Note: the PDK is modified. The flow below ran on IHP SG13G2 with a modified .lib file, in which the cells' delays, pin capacitances and power were randomly rescaled. The results are therefore not those of the original IHP SG13G2. The other PDK files (.lef, .gds, wire RC) are unchanged.

`config.mk`:
```
export PLATFORM = ihp-sg13g2
export DESIGN_NAME = siso_byte_arbiter
export DESIGN_NICKNAME = d
export VERILOG_FILES = /design/src/rtl/siso_byte_arbiter.sv
export SDC_FILE = /design/constraint.sdc
export NUM_CORES = 1
export LEC_CHECK = 0
export ABC_AREA = 1
export BUFFER_PORTS_ARGS = -buffer_cell sg13g2_buf_4
export CAP_MARGIN = 40
export CORE_AREA = 20 20 83 86
export CTS_BUF_LIST = sg13g2_buf_4
export CTS_CLUSTER_DIAMETER = 100
export DETAILED_ROUTE_END_ITERATION = 10
export DIE_AREA = 0 0 103 106
export LIB_FILES = /design/modified/sg13g2_stdcell_typ_1p20V_25C.lib
export PLACE_DENSITY = 0.66
export SYNTH_ARGS = -nofsm -noshare
export SYNTH_HDL_FRONTEND = slang
export SYNTH_SLANG_ARGS = --single-unit
```
`constraint.sdc`:
```
create_clock -name CLK -period 2 [get_ports CLK]
set_clock_uncertainty 0.1 [all_clocks]
set_input_delay 0.1 -clock CLK [delete_from_list [all_inputs] [get_ports CLK]]
set_output_delay 0.1 -clock CLK [all_outputs]
set_load 0.02 [all_outputs]
```
`src/rtl/siso_byte_arbiter.sv`:
```
// Two-requester round-robin front end feeding one LSB-first parallel-to-serial shift chain.
// Optional even-parity trailer bit is enabled by defining SISO_PARITY_EN.
module siso_byte_arbiter #(
  parameter int WIDTH = 8
) (
  input  logic             CLK,
  input  logic             RESET,
  input  logic [WIDTH-1:0] I0,
  input  logic             I0_valid,
  output logic             I0_ready,
  input  logic [WIDTH-1:0] I1,
  input  logic             I1_valid,
  output logic             I1_ready,
  output logic             O,
  output logic             O_valid,
  input  logic             O_ready,
  output logic             O_first,
  output logic             O_last,
  output logic             grant,
  output logic             busy
);

  localparam int CW = $clog2(WIDTH);
  localparam logic [CW-1:0] CNT_MAX = CW'(WIDTH - 1);

`ifdef SISO_PARITY_EN
  typedef enum logic [1:0] {IDLE, SHIFT, PAR} state_t;
`else
  typedef enum logic [1:0] {IDLE, SHIFT} state_t;
`endif

  state_t           state;
  logic [WIDTH-1:0] sreg;
  logic [CW-1:0]    cnt;
  logic             last;
  logic             grant_q;
  logic             win;
  logic             any_valid;
  logic             accept;
`ifdef SISO_PARITY_EN
  logic             parity;
`endif

  // On a tie the requester that did not own the previous frame wins.
  always_comb begin
    win = 1'b0;
    if (I0_valid && I1_valid) win = ~last;
    else if (I1_valid)        win = 1'b1;
  end

  assign any_valid = I0_valid | I1_valid;
  assign accept    = (state == IDLE) && !RESET && any_valid;
  assign I0_ready  = accept && !win;
  assign I1_ready  = accept && win;
  assign grant     = grant_q;
  assign busy      = (state != IDLE);

  always_comb begin
    O       = 1'b0;
    O_valid = 1'b0;
    O_first = 1'b0;
    O_last  = 1'b0;
    case (state)
      SHIFT: begin
        O       = sreg[0];
        O_valid = 1'b1;
        O_first = (cnt == '0);
`ifndef SISO_PARITY_EN
        O_last  = (cnt == CNT_MAX);
`endif
      end
`ifdef SISO_PARITY_EN
      PAR: begin
        O       = parity;
        O_valid = 1'b1;
        O_last  = 1'b1;
      end
`endif
      default: ;
    endcase
  end

  // cnt returns to 0 when the data phase ends so it never passes WIDTH-1.
  always_ff @(posedge CLK) begin
    if (RESET) begin
      state   <= IDLE;
      sreg    <= '0;
      cnt     <= '0;
      last    <= 1'b1;
      grant_q <= 1'b0;
`ifdef SISO_PARITY_EN
      parity  <= 1'b0;
`endif
    end else begin
      case (state)
        IDLE: begin
          if (any_valid) begin
            sreg    <= win ? I1 : I0;
            grant_q <= win;
            last    <= win;
            cnt     <= '0;
            state   <= SHIFT;
`ifdef SISO_PARITY_EN
            parity  <= win ? ^I1 : ^I0;
`endif
          end
        end
        SHIFT: begin
          if (O_ready) begin
            sreg <= {1'b0, sreg[WIDTH-1:1]};
            if (cnt == CNT_MAX) begin
              cnt <= '0;
`ifdef SISO_PARITY_EN
              state <= PAR;
`else
              state <= IDLE;
`endif
            end else begin
              cnt <= cnt + CW'(1);
            end
          end
        end
`ifdef SISO_PARITY_EN
        PAR: begin
          if (O_ready) state <= IDLE;
        end
`endif
        default: state <= IDLE;
      endcase
    end
  end

endmodule

```
`ihp-sg13g2_excerpts/config.mk`:
```
# Some lines of ihp-sg13g2/config.mk
# The design's config.mk overrides what is set with ?=.
export DONT_USE_CELLS += \
sg13g2_lgcp_1 \
sg13g2_sighold \
sg13g2_slgcp_1 \
sg13g2_dfrbp_2
export IO_PLACER_V ?= Metal2
export IO_PLACER_H ?= Metal3
export MIN_ROUTING_LAYER    ?= Metal2
export MAX_ROUTING_LAYER    ?= Metal5
```
`ihp-sg13g2_excerpts/tech.lef`:
```
# Some lines of ihp-sg13g2/lef/sg13g2_tech.lef
LAYER Metal2
  TYPE ROUTING ;
  DIRECTION VERTICAL ;
  PITCH 0.48 ;
  WIDTH 0.20 ;
END Metal2
LAYER Metal3
  TYPE ROUTING ;
  DIRECTION HORIZONTAL ;
  PITCH 0.42 ;
  WIDTH 0.20 ;
END Metal3
LAYER Metal4
  TYPE ROUTING ;
  DIRECTION VERTICAL ;
  PITCH 0.48 ;
  WIDTH 0.20 ;
END Metal4
LAYER Metal5
  TYPE ROUTING ;
  DIRECTION HORIZONTAL ;
  PITCH 0.42 ;
  WIDTH 0.20 ;
END Metal5
# Some lines of ihp-sg13g2/lef/sg13g2_stdcell.lef
SITE CoreSite
  CLASS CORE ;
  SIZE 0.48 BY 3.78 ;
END CoreSite
```
`ihp-sg13g2_excerpts/setRC.tcl`:
```
# Some lines of ihp-sg13g2/setRC.tcl
# kohm/um and pF/um, for estimates until the routed wires are extracted.
set_layer_rc -layer Metal2 -resistance 2.53519E-03 -capacitance 1.69121E-04
set_layer_rc -layer Metal3 -resistance 1.54329E-03 -capacitance 1.82832E-04
set_layer_rc -layer Metal4 -resistance 6.31424E-04 -capacitance 1.66454E-04
set_layer_rc -layer Metal5 -resistance 6.84051E-04 -capacitance 8.57431E-05
set_wire_rc -signal -resistance 2.07259E-03 -capacitance 1.73072E-04
set_wire_rc -clock -resistance 2.48603E-03 -capacitance 1.44812E-04
```
`ihp-sg13g2_excerpts/modified/cells.lib`:
```
/* Modified .lib (not the original IHP SG13G2 values) */
/* An excerpt, not the whole library; the values are the modified ones that the flow read. Cells:
   for some kinds of gate, the type with the most instances after synthesis (run 1). It also covers
   part of the worst setup path after synthesis (run 1). Delay tables are given for some arcs of
   that path, cut to the rows and columns near its slews and loads. The other tables are samples,
   cut to their first index points. Everything else is left out. */
/* /design/modified/sg13g2_stdcell_typ_1p20V_25C.lib (modified) */
library (sg13g2_stdcell_typ_1p20V_25C) {
  delay_model : table_lookup;
  capacitive_load_unit (1,pf);
  leakage_power_unit : "1pW";
  time_unit : "1ns";
  voltage_unit : "1V";
  input_threshold_pct_fall : 50;
  input_threshold_pct_rise : 50;
  nom_voltage : 1.2;
  output_threshold_pct_fall : 50;
  output_threshold_pct_rise : 50;
  slew_lower_threshold_pct_fall : 20;
  slew_lower_threshold_pct_rise : 20;
  slew_upper_threshold_pct_fall : 80;
  slew_upper_threshold_pct_rise : 80;
  power_lut_template (POWER_7x7ds1) {
    variable_1 : input_transition_time;
    variable_2 : total_output_net_capacitance;
  }
  lu_table_template (TIMING_DELAY_7x7ds1) {
    variable_1 : input_net_transition;
    variable_2 : total_output_net_capacitance;
  }
  power_lut_template (passive_POWER_7x1ds1) {
    variable_1 : input_transition_time;
  }
  cell (sg13g2_a21oi_1) {
    area : 9.072;
    cell_leakage_power : 101.885;
    pin (Y) {
      direction : "output";
      function : "!((A1*A2)+B1)";
      timing () {
        related_pin : "A1";
        timing_sense : negative_unate;
        timing_type : combinational;
        cell_rise (TIMING_DELAY_7x7ds1) {
          index_1 ("0.0186, 0.0966, 0.174");
          index_2 ("0.001, 0.0234");
          values ( \
            "0.0492557, 0.187638", \
            "0.0762802, 0.22172", \
            "0.0910734, 0.250375" \
          );
        }
      }
      internal_power () {
        related_pin : "B1";
        rise_power (POWER_7x7ds1) {
          index_1 ("0.0186, 0.0966, 0.174");
          index_2 ("0.001, 0.0234, 0.039");
          values ( \
            "0.00196225, 0.00235377, 0.00231765", \
            "0.00191024, 0.00213601, 0.00217803", \
            "0.00204499, 0.00206903, 0.00212109" \
          );
        }
      }
    }
    pin (A1) {
      direction : "input";
      capacitance : 0.00295364;
    }
    pin (A2) {
      direction : "input";
      capacitance : 0.0029885;
    }
    pin (B1) {
      direction : "input";
      capacitance : 0.00282072;
    }
  }
  cell (sg13g2_buf_1) {
    area : 7.2576;
    cell_leakage_power : 92.6663;
    pin (X) {
      direction : "output";
      function : "A";
    }
    pin (A) {
      direction : "input";
      capacitance : 0.00210495;
    }
  }
  cell (sg13g2_buf_4) {
    area : 14.5152;
    pin (X) {
      direction : "output";
      function : "A";
      timing () {
        related_pin : "A";
        timing_sense : positive_unate;
        timing_type : combinational;
        cell_fall (TIMING_DELAY_7x7ds1) {
          index_1 ("0.0186, 0.0966");
          index_2 ("0.001, 0.0936");
          values ( \
            "0.0649424, 0.131712", \
            "0.103839, 0.171657" \
          );
        }
      }
    }
    pin (A) {
      direction : "input";
      capacitance : 0.003443;
    }
  }
  cell (sg13g2_dfrbpq_1) {
    area : 48.9888;
    cell_leakage_power : 296.099;
    pin (Q) {
      direction : "output";
      function : "IQ";
      timing () {
        related_pin : "CLK";
        timing_sense : non_unate;
        timing_type : rising_edge;
        cell_rise (TIMING_DELAY_7x7ds1) {
          index_1 ("0.0186, 0.0966");
          index_2 ("0.039, 0.0648");
          values ( \
            "0.264872, 0.336742", \
            "0.303134, 0.374646" \
          );
        }
      }
    }
    pin (CLK) {
      direction : "input";
      capacitance : 0.00224344;
      internal_power () {
        rise_power (passive_POWER_7x1ds1) {
          index_1 ("0.0186, 0.0966");
          values ( \
            "0.00983165, 0.00948784" \
          );
        }
      }
    }
    pin (D) {
      direction : "input";
      capacitance : 0.00114989;
    }
    pin (RESET_B) {
      direction : "input";
      capacitance : 0.00412019;
    }
    ff (IQ,IQN) {
      clear : "RESET_B'";
      clocked_on : "CLK";
      next_state : "D";
    }
  }
  cell (sg13g2_inv_1) {
    area : 5.4432;
    cell_leakage_power : 52.9227;
    pin (Y) {
      direction : "output";
      function : "!(A)";
    }
    pin (A) {
      direction : "input";
      capacitance : 0.00275275;
    }
  }
  cell (sg13g2_inv_2) {
    area : 7.2576;
    pin (Y) {
      direction : "output";
      function : "!(A)";
      timing () {
        related_pin : "A";
        timing_sense : negative_unate;
        timing_type : combinational;
        cell_fall (TIMING_DELAY_7x7ds1) {
          index_1 ("0.174, 0.3294");
          index_2 ("0.001, 0.0468, 0.078");
          values ( \
            "0.0562805, 0.198059, 0.256252", \
            "0.070652, 0.264458, 0.339307" \
          );
        }
      }
    }
    pin (A) {
      direction : "input";
      capacitance : 0.00544788;
    }
  }
  cell (sg13g2_nand2_1) {
    area : 7.2576;
    cell_leakage_power : 47.1224;
    pin (Y) {
      direction : "output";
      function : "!(A*B)";
      internal_power () {
        related_pin : "B";
        rise_power (POWER_7x7ds1) {
          index_1 ("0.0186, 0.0966, 0.174");
          index_2 ("0.001, 0.0234, 0.039");
          values ( \
            "0.00145779, 0.00156805, 0.00154961", \
            "0.00134379, 0.00146632, 0.0014702", \
            "0.00143073, 0.00142023, 0.00144797" \
          );
        }
      }
    }
    pin (A) {
      direction : "input";
      capacitance : 0.0023376;
    }
    pin (B) {
      direction : "input";
      capacitance : 0.00241228;
    }
  }
  cell (sg13g2_nand3_1) {
    area : 9.072;
    pin (Y) {
      direction : "output";
      function : "!(A*B*C)";
      timing () {
        related_pin : "A";
        timing_sense : negative_unate;
        timing_type : combinational;
        cell_rise (TIMING_DELAY_7x7ds1) {
          index_1 ("0.0186, 0.0966");
          index_2 ("0.001, 0.0234, 0.039");
          values ( \
            "0.0258748, 0.0902811, 0.133952", \
            "0.0497871, 0.133692, 0.178767" \
          );
        }
      }
    }
    pin (A) {
      direction : "input";
      capacitance : 0.00233261;
    }
    pin (B) {
      direction : "input";
      capacitance : 0.00243769;
    }
    pin (C) {
      direction : "input";
      capacitance : 0.00241313;
    }
  }
  cell (sg13g2_nor2_1) {
    area : 7.2576;
    pin (Y) {
      direction : "output";
      function : "!(A+B)";
      timing () {
        related_pin : "B";
        timing_sense : negative_unate;
        timing_type : combinational;
        cell_fall (TIMING_DELAY_7x7ds1) {
          index_1 ("0.0186, 0.0966");
          index_2 ("0.001, 0.0234, 0.039");
          values ( \
            "0.0261071, 0.0877513, 0.128771", \
            "0.0514038, 0.142539, 0.187057" \
          );
        }
      }
    }
    pin (A) {
      direction : "input";
      capacitance : 0.00249336;
    }
    pin (B) {
      direction : "input";
      capacitance : 0.00239363;
    }
  }
  cell (sg13g2_nor3_1) {
    area : 9.072;
    cell_leakage_power : 91.2807;
    pin (Y) {
      direction : "output";
      function : "!(A+B+C)";
    }
    pin (A) {
      direction : "input";
      capacitance : 0.002469;
    }
    pin (B) {
      direction : "input";
      capacitance : 0.00247825;
    }
    pin (C) {
      direction : "input";
      capacitance : 0.00237698;
    }
  }
  cell (sg13g2_o21ai_1) {
    area : 9.072;
    cell_leakage_power : 93.7136;
    pin (Y) {
      direction : "output";
      function : "!((A1+A2)*B1)";
      timing () {
        related_pin : "A1";
        timing_sense : negative_unate;
        timing_type : combinational;
        cell_rise (TIMING_DELAY_7x7ds1) {
          index_1 ("0.0186, 0.0966, 0.174");
          index_2 ("0.001, 0.0234, 0.039");
          values ( \
            "0.0875624, 0.292951, 0.433589", \
            "0.124906, 0.335402, 0.47641", \
            "0.149188, 0.371732, 0.513257" \
          );
        }
      }
    }
    pin (A1) {
      direction : "input";
      capacitance : 0.00249495;
    }
    pin (A2) {
      direction : "input";
      capacitance : 0.00247204;
    }
    pin (B1) {
      direction : "input";
      capacitance : 0.00237513;
    }
  }
  cell (sg13g2_or2_1) {
    area : 9.072;
    cell_leakage_power : 85.0223;
    pin (X) {
      direction : "output";
      function : "(A+B)";
      timing () {
        related_pin : "A";
        timing_sense : positive_unate;
        timing_type : combinational;
        cell_rise (TIMING_DELAY_7x7ds1) {
          index_1 ("0.0186, 0.0966, 0.174");
          index_2 ("0.001, 0.0234, 0.039");
          values ( \
            "0.0552394, 0.119894, 0.162459", \
            "0.0916598, 0.156827, 0.199444", \
            "0.115147, 0.181167, 0.223743" \
          );
        }
      }
    }
    pin (A) {
      direction : "input";
      capacitance : 0.00246875;
    }
    pin (B) {
      direction : "input";
      capacitance : 0.00229712;
    }
  }
  cell (sg13g2_tiehi) {
    area : 7.2576;
    cell_leakage_power : 34.259;
    pin (L_HI) {
      direction : "output";
      function : "1";
    }
  }
}
```
Results with the modified .lib:
; Use of the excerpt's cells after synthesis (run 1)
[synth_cell_usage]
columns = cell_type, n, area_um2
row1 = nand2_1, 29, 210.5
row2 = dfrbpq_1, 14, 685.8
row3 = nand3_1, 14, 127.0
row4 = a21oi_1, 11, 99.8
row5 = inv_1, 9, 49.0
row6 = inv_2, 4, 29.0
row7 = nor3_1, 2, 18.1
row8 = o21ai_1, 2, 18.1
row9 = buf_1, 2, 14.5
row10 = nor2_1, 2, 14.5
row11 = buf_4, 1, 14.5
row12 = or2_1, 1, 9.1
row13 = tiehi, 1, 7.3
row14 = types not in the excerpt (9), 28, 313.8
row15 = total, 120, 1611.1

; Slew, load and delay along the worst setup path after synthesis (run 1)
; OpenSTA, ideal clock, no wires.
[synth_launch]
kind = reg2reg
launch_clock_arrival_ns = 0.0000
[synth_path_arcs]
columns = cell_type, arc, edges, input_slew_ns, load_pF, arc_delay_ns
row1 = dfrbpq_1, CLK -> Q, rise -> rise, 0.0000, 0.0463, 0.2762
row2 = inv_2, A -> Y, rise -> fall, 0.1950, 0.0077, 0.0801
row3 = buf_4, A -> X, fall -> fall, 0.0590, 0.0258, 0.1031
row4 = nor3_2, B -> Y, fall -> rise, 0.0371, 0.0254, 0.2144
row5 = nand2_1, A -> Y, rise -> fall, 0.2330, 0.0023, 0.0820
row6 = nand3_1, A -> Y, fall -> rise, 0.0618, 0.0024, 0.0440
row7 = nor2_1, B -> Y, rise -> fall, 0.0368, 0.0012, 0.0325
[synth_path_end]
arrival_time_ns = 0.8323
required_ns = 1.7801
slack_ns = 0.9478

Results with the modified .lib:
==> flow_summary.ini, run 1 <==
[outcome]
status = finished, final reports clean

[place]
dp_hpwl_um = 2850
gp_congestion = 0.489
io_buffers = 28

[clocking]
root_buffer = buf_4
cts_hold_buf = 2
cts_buffer_depth = 2
insertion_delay_ns = 0.18
htreeDepth = 1
numCtsBuffers = 3
cts_tree = built
cts_resized = 0
clk_pin_slew_ns = 0.05
cts.sinks = 14
cts_setup_buffers = 0

[pwr]
p_leak_uw = 0.0700
p_comb_share_pct = 18.5
power_switching_uw = 115
power.density_mw_per_mm2 = 258
intPower_uw = 451
p_clk_share_pct = 17.3
peakVddDrop_mv = 3.10
p_sw_share_pct = 20.3
seq_power_share_pct = 64.2

[setup_path]
worstPathArrival_ns = 1.17
crit_start = state[0]
path_cells = buf_1, inv_2, nand2_2, buf_1, nor3_1, buf_4
endpoint = I0_ready
crit_required_ns = 1.80
endpoint_kind = primary output
start_kind = flip-flop
crit_path_max_fanout = 8
r2r-start = state[0]
rrSetupSlack_ns = 0.72
crit_top_cell = buf_1
r2r-end = sreg[1]
worst-r2r-cell-count = 9
crit_type = reg -> out
critPathMaxStageDelay_ns = 0.20
slowest_stage = dfrbpq_1

[route]
wl_per_cell_um = 20.2
vias_per_cell = 4.99
routed_wl_um = 3390
first_pass_iters = 4
drc = 0
first_iter_violations = 34
num_vias = 839
ant_nets = 0

[floorplan]
start_util_pct = 42.7
core_mm2 = 0.00377
die_area_mm2 = 0.0109
die_width_um = 103
num_tap_cells = 0
die_h_um = 106
floorplan.rows = 16
io_pins = 29

[timing]
grt_setup_unrepaired = false
setup_viol = 0
drv_slew = 0
finalCritPeriodShare_pct = 68.7
slew_headroom_pct = 93.5
worstMarginPinSlew_ns = 0.163
timing.fmax_mhz = 728
fin_tns_setup_ns = 0
final_hold_viol_count = 0
drv_fanout = 0
period_needed_ns = 1.37

[cells_and_area]
seq_area_um2 = 686
multi_input_area_um2 = 791
diodes = 0
fillers = 220
final_core_util_pct = 58.1
nNetsFinal = 191
drive_gt1_share_pct = 29.8
syn_to_final_growth_pct = 36.1

[synthesis]
avgSynthCellArea_um2 = 13.4
yosysWarnings = 1
synthTopCellsByArea = dfrbpq_1, nand2_1, nand3_1
yosysMostFrequentCell = nand2_1
seq_area_frac_synth_pct = 42.6
synth_cells = 120
synth_top_area_cell = dfrbpq_1
ys_seq_elements = 14
synth.distinct_cells = 22
synthFlopType = dfrbpq_1
syn_area_mm2 = 0.00161
synth_top_area_share_pct = 42.6
netlist_top_cells_count = nand2_1, dfrbpq_1, nand3_1

[job]
cap_violations = 0

[global_routing]
grt_antenna_before_repair = 0
grt_pass1_vias = 907
grt_max_degree = 9
overflow = 0
grt_pass1_wl_um = 5740
grt_use_total_pct = 4.86

[hold_path]
min-delay-path-class = in -> reg
holdPathStages = 4
worst max-delay path: cells and delay by family (launching register included):
kind	cells	cell delay, ns
flip-flops	1	0.20
AND/OR/NAND/NOR	2	0.25
buffers and inverters	4	0.53
routing by layer:
| metal | vias up | routed length (um) | track usage (%) |
|---|---|---|---|
| Metal1 | 477 | - | - |
| Metal2 | 354 | 2110 | 13.6 |
| Metal3 | 8 | 1260 | 6.88 |
| Metal4 | 0 | 20 | 0 |
| Metal5 | - | 0 | 0 |
flip-flops by register name (all words and copies together) (netlist names):
register,count
state,1
sreg,8
cnt,3
last,1
grant,1
area by class of cell:
type | instances | area share, %
clock buffer | 3 | 1.99
timing repair buffer | 36 | 22.0
multi-input combinational | 87 | 36.1
inverter | 14 | 4.05
tie | 14 | 4.63
sequential | 14 | 31.3
power by group through the flow:
stage / Combinational [uW] / Sequential [uW] / Clock, uW
detailed placement: 104 / 368 / 0
CTS: 106 / 364 / 103
global placement: 101 / 368 / 0
global route: 121 / 365 / 108
floorplan: 56.7 / 368 / 0
finish: 105 / 364 / 97.8
worst min-delay path by stage:
stage | startpoint | end | slack, ns
after detailed placement | RESET | sreg[7] | 0.16
final | I1[3] | sreg[3] | 0.08
after CTS | I1[7] | sreg[7] | 0.08
after global placement | RESET | sreg[7] | 0.16
after global routing | I0[7] | sreg[7] | 0.1
after floorplan | RESET | cnt[1] | 0.05
logic make-up (layout without fill, tap and decap cells):
| logic type | after synthesis | in the layout | synth area share (%) |
|---|---|---|---|
| AO/OA/AOI/OAI | 18 | 18 | 11.1 |
| AND/OR/NAND/NOR | 69 | 69 | 38.0 |
| buffers and inverters | 18 | 53 | 7.88 |
| other | 1 | 14 | 0.450 |
| flip-flops | 14 | 14 | 42.6 |
per-stage QoR:
stage / hold slack (ns) / cell area (um2) / setup WS (ns) / instances / total power, uW
after floorplan: 0.0504 / 1710 / 0.948 / 133 / 425
after global placement: 0.157 / 2120 / 0.800 / 163 / 470
after detailed placement: 0.155 / 2120 / 0.730 / 163 / 472
after CTS: 0.0847 / 2190 / 0.615 / 168 / 573
after global routing: 0.0988 / 2190 / 0.516 / 168 / 593
final: 0.0842 / 2190 / 0.626 / 168 / 566
cell usage in the layout, fill, tap and decap left out:
cell / synthesis / final
nand3b_1: 1 / 1
inv_1: 9 / 9
nand3_1: 14 / 14
nand2_2: 8 / 8
or2_1: 1 / 1
o21ai_1: 2 / 2
nor3_1: 2 / 2
dlygate4sd3_1: 0 / 2
a22oi_1: 3 / 3
nand2b_1: 8 / 8
inv_2: 4 / 4
nand2_1: 29 / 29
nor3_2: 1 / 1
nor2_1: 2 / 2
inv_4: 1 / 1
nand2b_2: 3 / 3
dfrbpq_1: 14 / 14
tiehi: 1 / 14
buf_1: 2 / 6
buf_4: 1 / 31
a21oi_2: 2 / 2
a21oi_1: 11 / 11
Note: power is estimated with default switching activity, not from simulation.
==> inputs of run 2 (changes only) <==
--- a/config.mk
+++ b/config.mk
@@ -14,7 +14,7 @@
 export DETAILED_ROUTE_END_ITERATION = 10
 export DIE_AREA = 0 0 103 106
 export LIB_FILES = /design/modified/sg13g2_stdcell_typ_1p20V_25C.lib
-export PLACE_DENSITY = 0.66
+export PLACE_DENSITY = 0.68
 export SYNTH_ARGS = -nofsm -noshare
 export SYNTH_HDL_FRONTEND = slang
 export SYNTH_SLANG_ARGS = --single-unit
==> constraint.sdc (replaced) <==
create_clock -name CLK -period 1.24 [get_ports CLK]
set_clock_uncertainty 0.1 [all_clocks]
set_input_delay 0.062 -clock CLK [delete_from_list [all_inputs] [get_ports CLK]]
set_output_delay 0.062 -clock CLK [all_outputs]
set_load 0.02 [all_outputs]
Results with the modified .lib:
==> run 2 against run 1 <==
  * Register-to-register slack got worse by 0.59 ns
  * Critical path depth rose by 3
  * Highest routed layer unchanged
  * Final cell count did not move
  * Largest cell class unchanged
  * Utilization rose by 0.14 points
  * Sequential share of layout area fell by 0.077 points
  * Sequential cell count did not move
==> flow_summary.ini, run 2 (same netlist as run 1, synthesis figures left out) <==
[clocking]
insertion_delay_ns = 0.18
cts_setup_buffers = 0
numCtsBuffers = 3
cts.sinks = 14
htreeDepth = 1
clk_pin_slew_ns = 0.05
cts_tree = built
root_buffer = buf_4
cts_buffer_depth = 2

[setup_path]
start_kind = primary input
r2r-start = state[0]
slowest_stage = dlygate4sd3_1
critPathMaxStageDelay_ns = 0.36
crit_required_ns = 1.19
endpoint_kind = flip-flop
crit_top_cell = nand2_2
r2r-end = sreg[1]
worstPathArrival_ns = 1.09
path_cells = dlygate4sd3_1, buf_4, nand2_2, nand2_2, inv_4, buf_1, nand2b_2, nand2_1, a21oi_1
rrSetupSlack_ns = 0.13
crit_path_max_fanout = 7
crit_type = in -> reg
critPathBufInv = 4
cp_top_family = buffers and inverters
worst-r2r-cell-count = 8

[job]
cap_violations = 0

[cells_and_area]
mostFrequentLayoutCells = buf_4, nand2_1, nand3_1, dfrbpq_1, tiehi
layout_commonest_cell = buf_4
diodes = 0
syn_to_final_growth_pct = 36.5
largest_reg_flops = 8
drive_gt1_share_pct = 30.4
final_cells = 168
design_area_mm2 = 0.00220
multi_input_area_um2 = 791
fillers = 226
largest-register = sreg
seq_area_um2 = 686
largestRegisters = sreg x8, cnt x3
nNetsFinal = 191

[timing]
grt_setup_unrepaired = false
final_hold_viol_count = 0
fin_tns_setup_ns = 0
whs_ns = 0.0439
period_needed_ns = 1.14
setup_viol = 0
drv_fanout = 0
finalCritPeriodShare_pct = 91.7
drv_slew = 0
slew_headroom_pct = 94.1
worstMarginPinSlew_ns = 0.149
timing.fmax_mhz = 879

[pwr]
p_clk_share_pct = 17.0
seq_power_share_pct = 64.3
p_sw_share_pct = 20.1
intPower_uw = 729
p_comb_share_pct = 18.7
p_leak_uw = 0.0690
p_total_uw = 912
power_switching_uw = 184
power.density_mw_per_mm2 = 415
peakVddDrop_mv = 6.87

[floorplan]
num_tap_cells = 0
io_pins = 29
start_util_pct = 42.7
floorplan.rows = 16
die_width_um = 103
core_mm2 = 0.00377
die_h_um = 106
die_area_mm2 = 0.0109

[route]
route.metal4.wl_um = 66
ant_nets = 0
vias_per_cell = 5.26
routed_wl_um = 3410
first_pass_iters = 4
metal3_length_um = 1350
first_iter_violations = 67
num_vias = 884
wl_per_cell_um = 20.3
wl_metal2_um = 2000
drc = 0

[global_routing]
grt_pass1_vias = 917
grt_max_degree = 9
grt_pass1_wl_um = 5620
grt_antenna_before_repair = 0
grt_use_total_pct = 4.73
overflow = 0

[place]
place_inst = 163
gp_congestion = 0.521
dp_hpwl_um = 2880
dpl_cell_area_mm2 = 0.00212
io_buffers = 28

[hold_path]
hold_end = sreg[7]
hold_start = I1[7]
holdPathStages = 4
min-delay-path-class = in -> reg

[outcome]
status = finished, final reports clean
[run 2: routing by layer]
metal,share of wire [%],GRT usage (%)
Metal3,39,6.45
Metal5,0,0
Metal2,59,13.6
Metal4,1.9,0
[run 2: worst reg2reg max path: stages, from the launching register on]
cell      delay [ns]
dfrbpq_1        0.22
inv_2           0.08
nand2_2         0.09
nand2_2         0.14
inv_4           0.07
buf_1           0.15
nand2_1         0.07
nand2_1         0.04
a21oi_1         0.03
[run 2: power by group through the flow]
stage / Clock, uW / Combinational (uW) / Sequential, uW
after CTS: 165 / 170 / 587
final: 155 / 170 / 587
after detailed placement: 0 / 165 / 594
after global placement: 0 / 164 / 593
after floorplan: 0 / 91.5 / 594
after global routing: 185 / 192 / 588
[run 2: per-stage QoR]
stage	util, %	setup slack, ns
floorplan	-	0.188
global placement	56.1	0.229
detailed placement	56.1	0.170
CTS	58.1	0.0914
global route	58.3	0.00505
finish	58.3	0.102
[run 2: final cells by class]
| class | count | share of cell area [%] |
|---|---|---|
| repair buffers | 36 | 22.0 |
| flip-flops and latches | 14 | 31.2 |
| inverters | 14 | 4.21 |
| tie cells | 14 | 4.62 |
| multi-input cells | 87 | 36.0 |
| clock buffers | 3 | 1.98 |
[run 2: how the worst max path moves through the flow]
stage	startpoint	end	slack [ns]	cells past startpoint
3_5_place_dp	state[0]	sreg[1]	0.17	8
3_3_place_gp	state[0]	sreg[2]	0.23	8
6_report	O_ready	sreg[2]	0.10	9
4_1_cts	state[0]	I1_ready	0.09	5
5_1_grt	last	I1_ready	0.005	6
2_1_floorplan	state[0]	cnt[2]	0.19	6
[run 2: repair_timing]
item | 4_1_cts | 5_1_grt
gates resized for setup | 0 | 2
endpoints found under the hold margin | 4 | 0
hold buffers | 2 | 0
endpoints found under the setup margin | 0 | 1
==> inputs of run 3 (changes only) <==
--- a/config.mk
+++ b/config.mk
@@ -15,6 +15,7 @@
 export DIE_AREA = 0 0 103 106
 export LIB_FILES = /design/modified/sg13g2_stdcell_typ_1p20V_25C.lib
 export PLACE_DENSITY = 0.68
+export RECOVER_POWER = 50
 export SYNTH_ARGS = -nofsm -noshare
 export SYNTH_HDL_FRONTEND = slang
 export SYNTH_SLANG_ARGS = --single-unit
Results with the modified .lib:
==> run 3 against run 2 <==
  * Sequential cell count unchanged
  * Critical path depth unchanged
  * Via count decreased by 0.90%
  * Final cell count unchanged
  * Design area decreased by 1.3%
  * Sequential share of layout area increased by 0.42 points
  * Critical path type unchanged
  * Largest power group unchanged
==> flow_summary.ini, run 3 (same netlist as run 1, synthesis figures left out) <==
[outcome]
status = finished, final reports clean

[timing]
worstMarginPinSlew_ns = 0.144
drv_fanout = 0
setup_viol = 0
final_hold_viol_count = 0
period_needed_ns = 1.13
fin_tns_setup_ns = 0
timing.fmax_mhz = 883
finalCritPeriodShare_pct = 91.4
drv_slew = 0
grt_setup_unrepaired = false
slew_headroom_pct = 94.3
whs_ns = 0.0439

[floorplan]
floorplan.rows = 16
die_width_um = 103
num_tap_cells = 0
die_h_um = 106
core_mm2 = 0.00377
io_pins = 29
start_util_pct = 42.7
die_area_mm2 = 0.0109

[cells_and_area]
largest_reg_flops = 8
largest-register = sreg
diodes = 0
mostFrequentLayoutCells = nand2_1, buf_4, nand3_1, dfrbpq_1, tiehi
syn_to_final_growth_pct = 34.7
largestRegisters = sreg x8, cnt x3
fillers = 230
final_cells = 168
drive_gt1_share_pct = 28.0
nNetsFinal = 191
layout_commonest_cell = nand2_1
final_core_util_pct = 57.5
multi_input_area_um2 = 791
seq_area_um2 = 686

[setup_path]
endpoint_kind = flip-flop
crit_type = in -> reg
start_kind = primary input
crit_path_max_fanout = 7
worstPathArrival_ns = 1.09
crit_required_ns = 1.19

[clocking]
cts_setup_buffers = 0
cts_tree = built
insertion_delay_ns = 0.18
clk_pin_slew_ns = 0.05
numCtsBuffers = 3
cts_buffer_depth = 2
htreeDepth = 1
cts.sinks = 14
root_buffer = buf_4

[global_routing]
grt_max_degree = 9
grt_antenna_before_repair = 0
overflow = 0
grt_use_total_pct = 4.73
grt_pass1_wl_um = 5620
grt_pass1_vias = 917

[route]
num_vias = 876
vias_per_cell = 5.21
first_iter_violations = 79
first_pass_iters = 4
routed_wl_um = 3420
drc = 0
ant_nets = 0
wl_per_cell_um = 20.4

[place]
dp_hpwl_um = 2880
gp_congestion = 0.521
io_buffers = 28
place_inst = 163

[pwr]
p_total_uw = 907
power.density_mw_per_mm2 = 418
peakVddDrop_mv = 6.87
p_sw_share_pct = 20.2
p_clk_share_pct = 17.1
p_leak_uw = 0.0692
power_switching_uw = 183
intPower_uw = 724
seq_power_share_pct = 64.7
p_comb_share_pct = 18.2

[hold_path]
min-delay-path-class = in -> reg

[job]
cap_violations = 0
run 3: worst max-delay path: stages:
cell and delay (ns):
dlygate4sd3_1 0.36, buf_4 0.10, nand2_2 0.09, nand2_2 0.12, inv_4 0.06, buf_1 0.13, nand2_1 0.05, nand2_1 0.05
a21oi_1 0.06
run 3: metrics by stage:
stage,setup slack [ns],area (um2)
floorplan,0.188,1710
global placement,0.229,2120
detailed placement,0.170,2120
CTS,0.0914,2190
global route,0.00505,2170
finish,0.107,2170
run 3: power by group through the flow:
stage                     combinational [uW]  clock (uW)  sequential, uW
after detailed placement                 165           0             594
after global routing                     187         185             588
final                                    166         155             587
after floorplan                         91.5           0             594
after CTS                                170         165             587
after global placement                   164           0             593
run 3: per-layer routing:
metal | routed length [um] | global-route usage, % | up-vias
Metal5 | 0 | 0 | -
Metal4 | 55 | 0 | 0
Metal3 | 1330 | 6.45 | 15
Metal2 | 2030 | 13.6 | 382
Metal1 | - | - | 479
run 3: repair_timing:
item | 4_1_cts | 5_1_grt
hold buffers | 2 | 0
gates resized for setup | 0 | 2
setup endpoints to repair | 0 | 1
hold endpoints to repair | 4 | 0
run 3: worst paths after layout:
kind,endpoint,slack [ns],depth (start not counted),start
max,sreg[3],0.11,9,O_ready
min,sreg[7],0.04,4,I1[7]
max reg2reg,sreg[3],0.13,8,state[0]
min reg2reg,grant,0.20,2,grant
run 3: final cells by class:
class	instances	share of cell area [%]
Sequential cell	14	31.6
Multi-Input combinational cell	87	36.5
Inverter	14	4.26
Tie cell	14	4.68
Clock buffer	3	2.01
Timing Repair Buffer	36	21.0
